**config.mk**
```make
export PLATFORM = asap7
export DESIGN_NAME = lane_traffic_source_flat
export DESIGN_NICKNAME = d
export VERILOG_FILES = /design/src/rtl/lane_traffic_source_if.sv /design/src/rtl/lane_traffic_source.sv /design/src/flat_wrapper.sv
export SDC_FILE = /design/constraint.sdc
export NUM_CORES = 1
export LEC_CHECK = 0
export BUFFER_PORTS_ARGS = -buffer_cell BUFx4_ASAP7_75t_R
export CAP_MARGIN = 20
export CORE_AREA = 2.5 2.5 23.1 23.3
export CORNER = BC
export DETAILED_ROUTE_END_ITERATION = 10
export DIE_AREA = 0 0 25.6 25.8
export PLACE_DENSITY = 0.56
export SYNTH_ARGS = -nofsm -noshare
export SYNTH_HDL_FRONTEND = slang
export SYNTH_SLANG_ARGS = --single-unit
export TNS_END_PERCENT = 5
```
**constraint.sdc**
```tcl
# times in ps, capacitances in fF
create_clock -name clk -period 220 [get_ports clk]
set_input_delay 11 -clock clk [delete_from_list [all_inputs] [get_ports clk]]
set_output_delay 11 -clock clk [all_outputs]
set_load 5 [all_outputs]
```
**src/rtl/lane_traffic_source_if.sv**
```systemverilog
// Lane-count / emergency bus between the traffic source and the Breadboard controller.
// LANE_SOURCE_STATS_EN adds the departTotal statistics signal.
interface lane_traffic_source_if #(
  parameter int NUM_LANES = 8,
  parameter int COUNT_W   = 8
);
  logic [NUM_LANES-1:0]         arrive;
  logic [NUM_LANES-1:0]         emgArrive;
  logic [NUM_LANES-1:0]         lightIn;
  logic [NUM_LANES*COUNT_W-1:0] laneCount;
  logic                         emgSignal;
  logic [NUM_LANES-1:0]         emgLane;
  logic [NUM_LANES-1:0]         overflow;
`ifdef LANE_SOURCE_STATS_EN
  logic [15:0]                  departTotal;

  modport master (input arrive, emgArrive, lightIn,
                  output laneCount, emgSignal, emgLane, overflow, departTotal);
  modport slave  (output arrive, emgArrive, lightIn,
                  input laneCount, emgSignal, emgLane, overflow, departTotal);
`else
  modport master (input arrive, emgArrive, lightIn,
                  output laneCount, emgSignal, emgLane, overflow);
  modport slave  (output arrive, emgArrive, lightIn,
                  input laneCount, emgSignal, emgLane, overflow);
`endif
endinterface

```
**src/rtl/lane_traffic_source.sv**
```systemverilog
// Per-lane vehicle queue model driving lane counts and emergency requests into Breadboard.
// Optional macro LANE_SOURCE_STATS_EN adds the 16-bit departTotal counter.
module lane_traffic_source #(
  parameter int NUM_LANES       = 8,
  parameter int COUNT_W         = 8,
  parameter int DEPART_INTERVAL = 4
) (
  input logic                   clk,
  input logic                   rst,
  lane_traffic_source_if.master bus
);

  typedef enum logic [1:0] {IDLE, QUEUED, FLOW} laneState_t;

  localparam logic [COUNT_W-1:0] CNT_MAX   = '1;
  localparam logic [3:0]         LAST_TICK = 4'(DEPART_INTERVAL - 1);

  laneState_t           state     [NUM_LANES];
  laneState_t           stateNext [NUM_LANES];
  logic [COUNT_W-1:0]   count     [NUM_LANES];
  logic [COUNT_W-1:0]   countNext [NUM_LANES];
  logic [3:0]           timer     [NUM_LANES];
  logic [3:0]           timerNext [NUM_LANES];
  logic [3:0]           effTimer  [NUM_LANES];

  logic [NUM_LANES-1:0] arrival;
  logic [NUM_LANES-1:0] flowing;
  logic [NUM_LANES-1:0] depart;
  logic [NUM_LANES-1:0] dropped;
  logic [NUM_LANES-1:0] pending;
  logic [NUM_LANES-1:0] pendingNext;
  logic [NUM_LANES-1:0] overflowR;
  logic                 emgSignalR;
  logic [NUM_LANES-1:0] emgLaneR;

  // Saturating update: arrival and departure together cancel, arrival at max is dropped.
  function automatic logic [COUNT_W-1:0] satCount(input logic [COUNT_W-1:0] c,
                                                  input logic add, input logic sub);
    case ({add, sub})
      2'b10:   return (c == CNT_MAX) ? c : c + 1'b1;
      2'b01:   return c - 1'b1;
      default: return c;
    endcase
  endfunction

  always_comb begin
    arrival     = bus.arrive | bus.emgArrive;
    flowing     = '0;
    depart      = '0;
    dropped     = '0;
    for (int i = 0; i < NUM_LANES; i++) begin
      // The first green cycle after QUEUED already counts toward the interval.
      effTimer[i]  = (state[i] == FLOW) ? timer[i] : 4'd0;
      flowing[i]   = (count[i] != '0) && bus.lightIn[i];
      depart[i]    = flowing[i] && (effTimer[i] == LAST_TICK);
      dropped[i]   = arrival[i] && (count[i] == CNT_MAX) && !depart[i];
      countNext[i] = satCount(count[i], arrival[i], depart[i]);
      timerNext[i] = flowing[i] ? (depart[i] ? 4'd0 : effTimer[i] + 4'd1) : 4'd0;
      if (countNext[i] == '0)
        stateNext[i] = IDLE;
      else if (flowing[i])
        stateNext[i] = FLOW;
      else
        stateNext[i] = QUEUED;
    end
    // A new emergency wins over a coincident departure.
    pendingNext = bus.emgArrive | (pending & ~depart);
  end

  always_ff @(posedge clk) begin
    if (rst) begin
      for (int i = 0; i < NUM_LANES; i++) begin
        state[i] <= IDLE;
        count[i] <= '0;
        timer[i] <= '0;
      end
      pending    <= '0;
      overflowR  <= '0;
      emgSignalR <= 1'b0;
      emgLaneR   <= '0;
    end else begin
      for (int i = 0; i < NUM_LANES; i++) begin
        state[i] <= stateNext[i];
        count[i] <= countNext[i];
        timer[i] <= timerNext[i];
      end
      pending    <= pendingNext;
      overflowR  <= overflowR | dropped;
      emgSignalR <= |pendingNext;
      emgLaneR   <= pendingNext & (~pendingNext + 1'b1);
    end
  end

  for (genvar g = 0; g < NUM_LANES; g++) begin : gPack
    assign bus.laneCount[g*COUNT_W +: COUNT_W] = count[g];
  end

  assign bus.emgSignal = emgSignalR;
  assign bus.emgLane   = emgLaneR;
  assign bus.overflow  = overflowR;

`ifdef LANE_SOURCE_STATS_EN
  logic [3:0]  departSum;
  logic [15:0] departTotalR;

  always_comb begin
    departSum = 4'd0;
    for (int i = 0; i < NUM_LANES; i++)
      departSum = departSum + {3'd0, depart[i]};
  end

  always_ff @(posedge clk) begin
    if (rst)
      departTotalR <= '0;
    else
      departTotalR <= departTotalR + {12'd0, departSum};
  end

  assign bus.departTotal = departTotalR;
`endif

endmodule

```
**src/flat_wrapper.sv**
```systemverilog
// flat-port wrapper written by rule: the top's interface ports become plain ports
module lane_traffic_source_flat 
#(
  parameter int NUM_LANES       = 8,
  parameter int COUNT_W         = 8,
  parameter int DEPART_INTERVAL = 4
)
  (clk, rst, bus_arrive, bus_emgArrive, bus_lightIn, bus_laneCount, bus_emgSignal, bus_emgLane, bus_overflow);
  lane_traffic_source_if #(.NUM_LANES(NUM_LANES), .COUNT_W(COUNT_W)) bus_i ();
  input logic clk;
  input logic rst;
  input wire logic [$bits(bus_i.arrive)-1:0] bus_arrive;
  input wire logic [$bits(bus_i.emgArrive)-1:0] bus_emgArrive;
  input wire logic [$bits(bus_i.lightIn)-1:0] bus_lightIn;
  output wire logic [$bits(bus_i.laneCount)-1:0] bus_laneCount;
  output wire logic [$bits(bus_i.emgSignal)-1:0] bus_emgSignal;
  output wire logic [$bits(bus_i.emgLane)-1:0] bus_emgLane;
  output wire logic [$bits(bus_i.overflow)-1:0] bus_overflow;
  assign bus_i.arrive = bus_arrive;
  assign bus_i.emgArrive = bus_emgArrive;
  assign bus_i.lightIn = bus_lightIn;
  assign bus_laneCount = bus_i.laneCount;
  assign bus_emgSignal = bus_i.emgSignal;
  assign bus_emgLane = bus_i.emgLane;
  assign bus_overflow = bus_i.overflow;
  lane_traffic_source #(.NUM_LANES(NUM_LANES), .COUNT_W(COUNT_W), .DEPART_INTERVAL(DEPART_INTERVAL)) u_core (.clk(clk), .rst(rst), .bus(bus_i));
endmodule
```
Word-level counts from Yosys, hierarchy flattened
Memory sizes are Yosys's and may differ from the RTL's.
Cells that the tools add are included.
Widths: inputs -> output; s select.

operators by class
  $add $sub $neg = 25
  equality and inequality tests = 40
  muxes and demuxes = 83
  bitwise gates (word level) = 31
  reductions and logical operators = 57

operators by type and width
  kind                 number
  $mux 4               32
  $mux 8               16
  $pmux 8 s2           8
  $add 8x1->8 const B  9
  $eq 8x8->1 const B   8
  $logic_not 8->1      8
  $reduce_bool 8->1    8
  $sub 8x1->8 const B  8
  $mux 2               24
  $add 4x1->4 const B  8
  $eq 2x2->1 const B   16
  $eq 4x2->1 const B   8
  $logic_and 1x1->1    32
  $or 1x1->1           24
  $or 8x8->8           3
  $and 8x8->8          2
  $eq 2x1->1 const B   8
  $not 8->8            2
  $logic_not 1->1      8
  $reduce_or 8->1      1
  $mux 1               3

word-level totals
  register bits = 25
  memory bits (writable) = 112
  input port bits = 26
  output and inout bits = 81
  word-level logic and storage cells = 243
  memories = 3

memories
  memory        words  bits a word  read ports  clocked after Yosys merged registers in  write ports  line                       text
  u_core.count  8      8            8           0                                        8            lane_traffic_source.sv:20  logic [COUNT_W-1:0] count [NUM_LANES];
  u_core.timer  8      4            8           0                                        8            lane_traffic_source.sv:22  logic [3:0] timer [NUM_LANES];
  u_core.state  8      2            8           0                                        8            lane_traffic_source.sv:18  laneState_t state [NUM_LANES];

Depth between registers and ports, before layout
Gate-level depths: netlist of run 1.

  depth in word-level cells = 10
  depth in mapped cells = 9
  mapped depth without buffers = 7

Worst setup path after synthesis of run 1
Ideal clock, no wire load.

  path type = reg2reg
  from = memory u_core.count[4][1], in the netlist u_core.count[0][33]
  to = memory u_core.state[2][0] (netlist name)
  setup time = 7.0 ps
  arrival time = 238.8 ps
  data required time = 213.0 ps
  slack = -25.8 ps
  stages on the path, launching flop included = 10
  buffers on the path = 2
  clock period less this slack = 245.8 ps
  cell sequence = DFFHQNx1 BUFx6f OR4x1 BUFx6f OR4x1 OA211x2 OR3x1 AO22x1 OR5x1 OA21x2

RTL lines
  what                line
  start: declaration  lane_traffic_source.sv:20
  end: declaration    lane_traffic_source.sv:18

==> summary by stage, run 1 <==
Finish
The fill cell instance count of the final layout is 2063. The finished layout holds 1632 standard cells, fillers aside. The flip-flop and latch area is 39.7 um2. The final design instance area without fill is 176 um2. The layout cell share with drive strength beyond 1 is 47.6%. From synthesis to final layout, the design area changed by 31.5%. In the final layout, the multi-input gates occupy 83.8 um2. The final layout contains 1494 nets. 0 antenna diodes ended up in the layout.

Run status
The checks that failed: negative setup slack. The run finished, with violations left.

Timing
Derived from the worst setup path, the maximum achievable clock frequency is 4290 MHz. The slew at the pin closest to its max-slew limit is 87.6 ps. The final max-slew violation count is 0. Subtracting the final worst setup slack from the clock period gives 233 ps.

The clock tree skew after final layout is 4.10 ps. The total of endpoints with negative setup slack in the final report is 16. The final critical path takes up 106% of the cycle. After layout, the worst setup slack is -13.1 ps. The final-report hold violation count came to 0.

Setup repair after global routing could not meet its margin everywhere. The worst relative slew slack is 72.6%.

Power and ir drop
The clock network is responsible for 39.7% of the overall power. The cell-internal power is 0.00198 W. The switching portion of total power is 27.4%.

In this run the power spent charging and discharging nets is 0.000749 W. The ratio of total power to cell area is 15600 nW/um2. The worst vdd rail ir drop is 8.56 mV. The sequential fraction of design power is 37.1%.

Summed over all cells, the static leakage comes to 131 nW. The share of power burned in combinational logic is 23.2%.

Synth
After synthesis, the cell types taking the most area are DFFHQNx1 (30%), AND2x2 (6.1%), OA21x2 (5.3%). The commonest cells after synthesis are INVx1 (145), DFFHQNx1 (136), AND2x2 (93). The share of async-settable or async-resettable flops after synthesis is 0%.

The area share of the largest cell type after synthesis is 29.7%. For this run, the number of Yosys warnings is 1. Of all cell types, the one taking the most synthesized area is DFFHQNx1.

In the synthesized netlist the dominant register cell turns out to be DFFHQNx1. The mapped netlist covers 134 um2. Dividing the synthesized area by the synthesized cell count gives 0.119 um2. The number of nets handed over by synthesis was 1150. After synthesis the netlist holds a flip-flop and latch count of 136. The cell count after synthesis is 1124. Summing the sequential cell areas from Yosys gives 29.7% of the chip area. The number of distinct library cells after synthesis is 41. Among all cell types in the netlist, the one instantiated most often is INVx1.

Global route
The total overflow left after global routing is 0. The first global-routing pass estimated 5280 um of wire. The overall global routing resource usage is 6.00%. The number of global-route vias before repair is 10573. The maximum number of pins on one net before global-route repair is 24.

Place
Counting tap cells, the placed design contains a total of 1563 instances. The total half-perimeter wirelength after legalization and detailed placement is 2690 um. The cell area after placement is 166 um2. Port buffering added 106 buffers. The weighted congestion at the end of routability-driven global placement is 0.566.

Setup path
STA classifies the critical path startpoint as a flip-flop. The type of element capturing the critical path is a flip-flop. The critical path class is reg -> reg.

Data on the critical path arrives at its endpoint at 291 ps. The largest fanout of any net on the critical path is 5. For the worst setup path, the data required time is 277 ps.

Floorplanning
The number of placed I/O pins is 107. The floorplan row count is 76. The vertical die dimension is 25.8 um. The area of the die is 660 um2. After floorplanning, the core was sized to cover 421 um2. The starting utilization of the core area is 31.7%. The die span in x is 25.6 um.

Clock network
The clock tree from TritonCTS is built. The count of H-tree levels built during CTS is 4. After clock tree synthesis, the clock-pin slew on the worst setup and hold paths is 12 ps. The maximum clock insertion buffer count is 2. The later pin in the worst-skew pair is clocked with a latency of 64 ps. CTS saw 136 sinks. The number of buffers inserted during clock tree synthesis is 17. CTS placed an instance of BUFx4 at the clock tree root.

Drt
The number of optimization iterations in the first detailed-route pass is 4. The detailed router's first-iteration violation count is 279. The count of nets left with antenna violations once routing finished came out at 0.

The residual DRC count is 0. Summed over all layers, the routed wires come to 3360 um. In the routed layout, each cell is associated on average with a via count of 7.11. The average detailed-routed wire length per instance is 2.06 um.

The via count of the routed design is 11603.

Job
Max-cap violations in this run came to 0.

Worst hold path
The type of the most critical hold path is in -> reg.
## area by class of cell
cell class / instances / area share [%]
tap: 152 / 2.52
multi-input combinational: 782 / 47.7
timing repair buffer: 386 / 20.3
sequential: 136 / 22.6
clock buffer: 24 / 2.95
clock inverter: 7 / 0.332
inverter: 145 / 3.62
## worst paths after layout
path | start | to | slack, ps | cells past startpoint
max | u_core.count[0][36] | u_core.state[2][0] | -13 | 8
min | bus_lightIn[6] | u_core.state[3][0] | 6 | 5
max reg2reg | u_core.count[0][36] | u_core.state[2][0] | -13 | 8
min reg2reg | u_core.state[3][2] | u_core.timer[1][14] | 45 | 1
## cells by family (layout without fill, tap and decap cells)
kind of cell,Yosys count,in the layout,synth area share [%]
compound gates,271,271,24.3
xor+xnor,27,27,3.24
buf+inv,206,562,8.50
flops,136,136,29.7
simple gates,484,484,34.2
## critical path, stage by stage (launching register included)
cell      delay, ps
DFFHQNx1         47
BUFx6f           20
OR2x2            18
OR4x1            28
OA221x2          19
OR3x1            23
AO22x1           22
OR5x1            32
OA21x2           18
## cell usage in the layout, fill, tap and decap left out, types with 33 or more instances in the layout
| cell | instances |
|---|---|
| AND2x2 | 89 |
| OR4x1 | 36 |
| BUFx3 | 242 |
| OA21x2 | 70 |
| AND3x1 | 76 |
| DFFHQNx1 | 134 |
| INVx1 | 144 |
| NOR2x1 | 66 |
| NAND2x1 | 33 |
| OA211x2 | 37 |
| OR3x1 | 59 |
| AO21x1 | 50 |
| BUFx4 | 107 |
## power groups by stage
stage | Clock [W] | Combinational [W] | Sequential [W]
2_1_floorplan | 0 | 0.000425 | 0.00104
3_3_place_gp | 0 | 0.000609 | 0.00104
3_5_place_dp | 0 | 0.000609 | 0.00104
4_1_cts | 0.00110 | 0.000628 | 0.00101
5_1_grt | 0.00113 | 0.000661 | 0.00102
6_report | 0.00109 | 0.000635 | 0.00101
## registers in the layout (all words and copies together) (netlist names)
name                  count
u_core.bus.emgLane        8
u_core.bus.emgSignal      1
u_core.bus.overflow       8
u_core.count             64
u_core.pending            7
u_core.state             16
u_core.timer             32
## repair_timing
action	CTS	global route
hold endpoints to repair	32	0
endpoints found under the setup margin	19	23
setup buffers	6	6
hold buffers	26	0
resized for setup	12	8
pin swaps	25	27
## stage by stage
step / power [W] / utilization [%] / hold slack (ps) / setup slack (ps) / setup TNS, ps
6_report: 0.00273 / 41.7 / 5.74 / -13.1 / -129
5_1_grt: 0.00281 / 41.7 / 2.44 / -16.8 / -225
4_1_cts: 0.00275 / 41.5 / 0.121 / -11.1 / -118
3_5_place_dp: 0.00165 / 39.4 / 46.3 / -15.5 / -196
3_3_place_gp: 0.00165 / 39.4 / 46.1 / -15.7 / -184
2_1_floorplan: 0.00146 / - / 25.1 / -17.8 / -273
## metal layers
metal / track usage (%) / part of all wire [%] / wire length [um]
M2: 14.0 / 42 / 1400
M3: 11.6 / 48 / 1600
M4: 2.23 / 8.3 / 277
M5: 1.35 / 2.4 / 80
M6: 0 / 0 / 0
M7: 0 / 0 / 0
Note: power is estimated with default switching activity, not from simulation.
==> run 2: changes to the inputs <==
--- a/config.mk
+++ b/config.mk
@@ -9,6 +9,7 @@
 export CAP_MARGIN = 20
 export CORE_AREA = 2.5 2.5 23.1 23.3
 export CORNER = BC
+export CTS_BUF_LIST = BUFx16f_ASAP7_75t_R
 export DETAILED_ROUTE_END_ITERATION = 10
 export DIE_AREA = 0 0 25.6 25.8
 export PLACE_DENSITY = 0.56
==> run 2 against run 1 <==
Net effect:
- the flow still finishes with violations (negative setup slack)
- worst hold slack improved by 3.3 ps
- core utilization fell by 0.40 points
- critical path depth did not move
- critical path type unchanged
==> summary by stage, run 2 (same netlist as run 1, synthesis figures left out) <==
Global route
The maximum number of pins on one net before global-route repair was 24 (unchanged). The routing layer with the top usage in global route is M2. The M3 routing resource usage after global routing is 11.6% (-0.057 points). The sum of overflow across all layers after global routing is 0 (unchanged). The global-route wire length before repair came to 5230 um (-0.93%). The M4 routing resource usage after global routing is 2.28% (+0.047 points). The number of global-route vias before repair was 10417 (-1.5%). The overall global routing resource usage is 5.97% (-0.040 points). The M2 usage is 13.9% (-0.067 points).

Timing
The final max-slew violation count is 0 (unchanged). Setup repair after global routing could not meet its margin everywhere. The clock tree skew after final layout is 5.62 ps (+1.52 ps).

The setup slack of the critical path after layout is -15.6 ps (-2.49 ps). The final-report hold violation count is 0 (unchanged). The worst relative slew slack came to 73.4% (+0.76 points). The slew at the pin closest to its max-slew limit is 85.2 ps (-2.43 ps).

The clock period minus final worst setup slack is 236 ps (+2.49 ps). The total of endpoints with negative setup slack in the final report came to 17 (+1). The achievable clock frequency was 4240 MHz (-1.1%). The post-route clock period utilization is 107% (+1.1 points).

Floorplanning
The placeable core region is 421 um2 (unchanged). The area of the die is 660 um2 (unchanged). The die span in x came to 25.6 um (unchanged). The floorplan row count was 76 (unchanged).

The vertical die dimension is 25.8 um (unchanged). The number of placed I/O pins is 107 (unchanged). The starting utilization of the core area is 31.7% (unchanged).

Finish
The count of nets after finishing came to 1463 (-2.1%). The largest registers in the layout are u_core.count (64), u_core.timer (32), u_core.state (16). Counting flops per register, the top entry is u_core.count.

The post-route non-filler standard cell count was 1601 (-1.9%). Relative to the synthesized area, the layout overhead comes to 30.3%. The diode insertion count for antenna repair is 0 (unchanged). The fill cell instance count of the final layout is 2026 (-1.8%). The footprint of the multi-input gates is 83.4 um2 (-0.56%). The number of flip-flops in the largest register is 64 (unchanged). The library cell used most frequently in the layout, excluding fill and tap cells, is BUFx3. The layout cell share with drive strength beyond 1 is 46.4% (-1.3 points). The flip-flop and latch area is 39.7 um2 (unchanged). The top cell types in the final layout, fill and taps aside, are BUFx3 (231), INVx1 (144), DFFHQNx1 (134).

Setup path
The slack of the worst reg-to-reg path is -16 ps (-2 ps). The signal on the critical path passes through AND4x1 > BUFx3 > AOI21x1 > AO21x1 > OR3x1 > OA211x2 > OR5x1 > AND2x2. The required time reported for the critical path endpoint is 261 ps (-17 ps). For this design, the slowest cell found on the critical path is DFFHQNx1. STA classifies the critical path endpoint as a flip-flop. The critical path class is reg -> reg. The first element of the critical path is u_core.count[0][49]. The data arrival time of the worst path is 276 ps (-14 ps).

The startpoint identified for the worst register-to-register timing path is u_core.count[0][49]. The largest fanout of any net on the critical path is 8 (+3). STA classifies the critical path startpoint as a flip-flop. The stage delay of the slowest cell on the critical path is 46 ps (about the same).

Place
The count of buffers inserted at the top-level ports is 106 (unchanged). The total half-perimeter wirelength after legalization and detailed placement is 2690 um (unchanged). The placed cell count is 1563 (unchanged). The weighted congestion at the end of routability-driven global placement was 0.566 (unchanged).

Clock network
The number of sinks driven by the clock tree came to 136 (unchanged). The clock latency on the worst-skew pair is 49 ps (-14 ps). The count of H-tree levels built during CTS is 4 (unchanged). The maximum clock insertion buffer count is 2 (unchanged). The clock tree from TritonCTS is built.

The clock tree root buffer cell is BUFx16f. The clock-pin slew on the worst setup and hold paths is 10 ps (-2 ps). The number of buffers inserted during clock tree synthesis is 17 (unchanged).

Drt
The via count of the routed design is 11445 (-1.4%). The total detailed-routing wirelength was 3330 um (-0.77%). The residual DRC count is 0 (unchanged).

The remaining antenna violation count after routing came to 0 (unchanged). The detailed router's first-iteration violation count came to 314 (+13%). The average detailed-routed wire length per instance is 2.08 um (+1.1%). The number of optimization iterations in the first detailed-route pass was 4 (unchanged). The via density per instance was 7.15 (+0.55%).

Run status
The run finished, with violations left. The final reports fail on negative setup slack.

Worst hold path
The worst hold path begins at bus_lightIn[2]. The type of the most critical hold path is in -> reg.

Power and ir drop
The worst vdd rail ir drop is 6.32 mV (-26%). The post-route total power is 0.00290 W (+6.2%). The ratio of total power to cell area is 16700 nW/um2 (+7.3%). The standby leakage power came to 130 nW (-0.84%).

Job
The number of max-capacitance violations reported is 0 (unchanged).
==> run 2: changes by cell type in the layout (fill, tap and decap cells not counted), moves of 3 or more <==
cell and change:
BUFx3 -11, BUFx16f +19, BUFx10 -16, BUFx12 -3
BUFx2 -20, INVx2 +5
==> run 2: repair_timing <==
item | 4_1_cts | 5_1_grt
endpoints found under the setup margin | 22 | 23
pin swaps | 16 | 13
setup buffers | 1 | 0
gates resized for setup | 10 | 6
hold endpoints to repair | 11 | 0
hold buffers | 6 | 0
==> run 2: cell type report <==
type,count,area share (%)
Sequential cell,136,22.8
Tap cell,152,2.55
Clock buffer,19,3.50
Inverter,145,3.65
Clock inverter,12,0.503
Multi-Input combinational cell,782,47.9
Timing Repair Buffer,355,19.1
==> run 2: stage by stage <==
step / setup TNS, ps / setup WS, ps / utilization (%) / hold slack, ps / area (um2)
3_5_place_dp: -196 / -15.5 / 39.4 / 46.3 / 166
6_report: -156 / -15.6 / 41.3 / 9.00 / 174
5_1_grt: -260 / -23.0 / 41.3 / 7.47 / 174
2_1_floorplan: -273 / -17.8 / - / 25.1 / 134
4_1_cts: -152 / -15.4 / 41.3 / 3.83 / 174
3_3_place_gp: -184 / -15.7 / 39.4 / 46.1 / 166
==> run 2: worst paths after layout <==
check,end,cells past startpoint
hold reg to reg,u_core.timer[1][14],1
setup / recovery,u_core.state[3][1],8
setup reg to reg,u_core.state[3][1],8
hold / removal,u_core.state[1][0],4
==> run 2: layer usage <==
layer,up-vias,routed length (um)
M1,4656,-
M2,6173,1390
M3,534,1590
M4,80,278
M5,2,73
M6,0,0
M7,-,0
==> run 2: worst max-delay path, delay by kind of cell, from the launching register on <==
| kind | cells | cell delay [ps] |
|---|---|---|
| AO/OA/AOI/OAI | 3 | 69 |
| flip-flops | 1 | 46 |
| buffers and inverters | 1 | 15 |
| AND/OR/NAND/NOR | 4 | 97 |
==> run 2: power by group <==
part	switching, W	internal (W)	total (W)	leakage (nW)
Sequential	0.0000303	0.000987	0.00102	22.2
Combinational	0.000310	0.000307	0.000617	101
Clock	0.000459	0.000811	0.00127	6.78
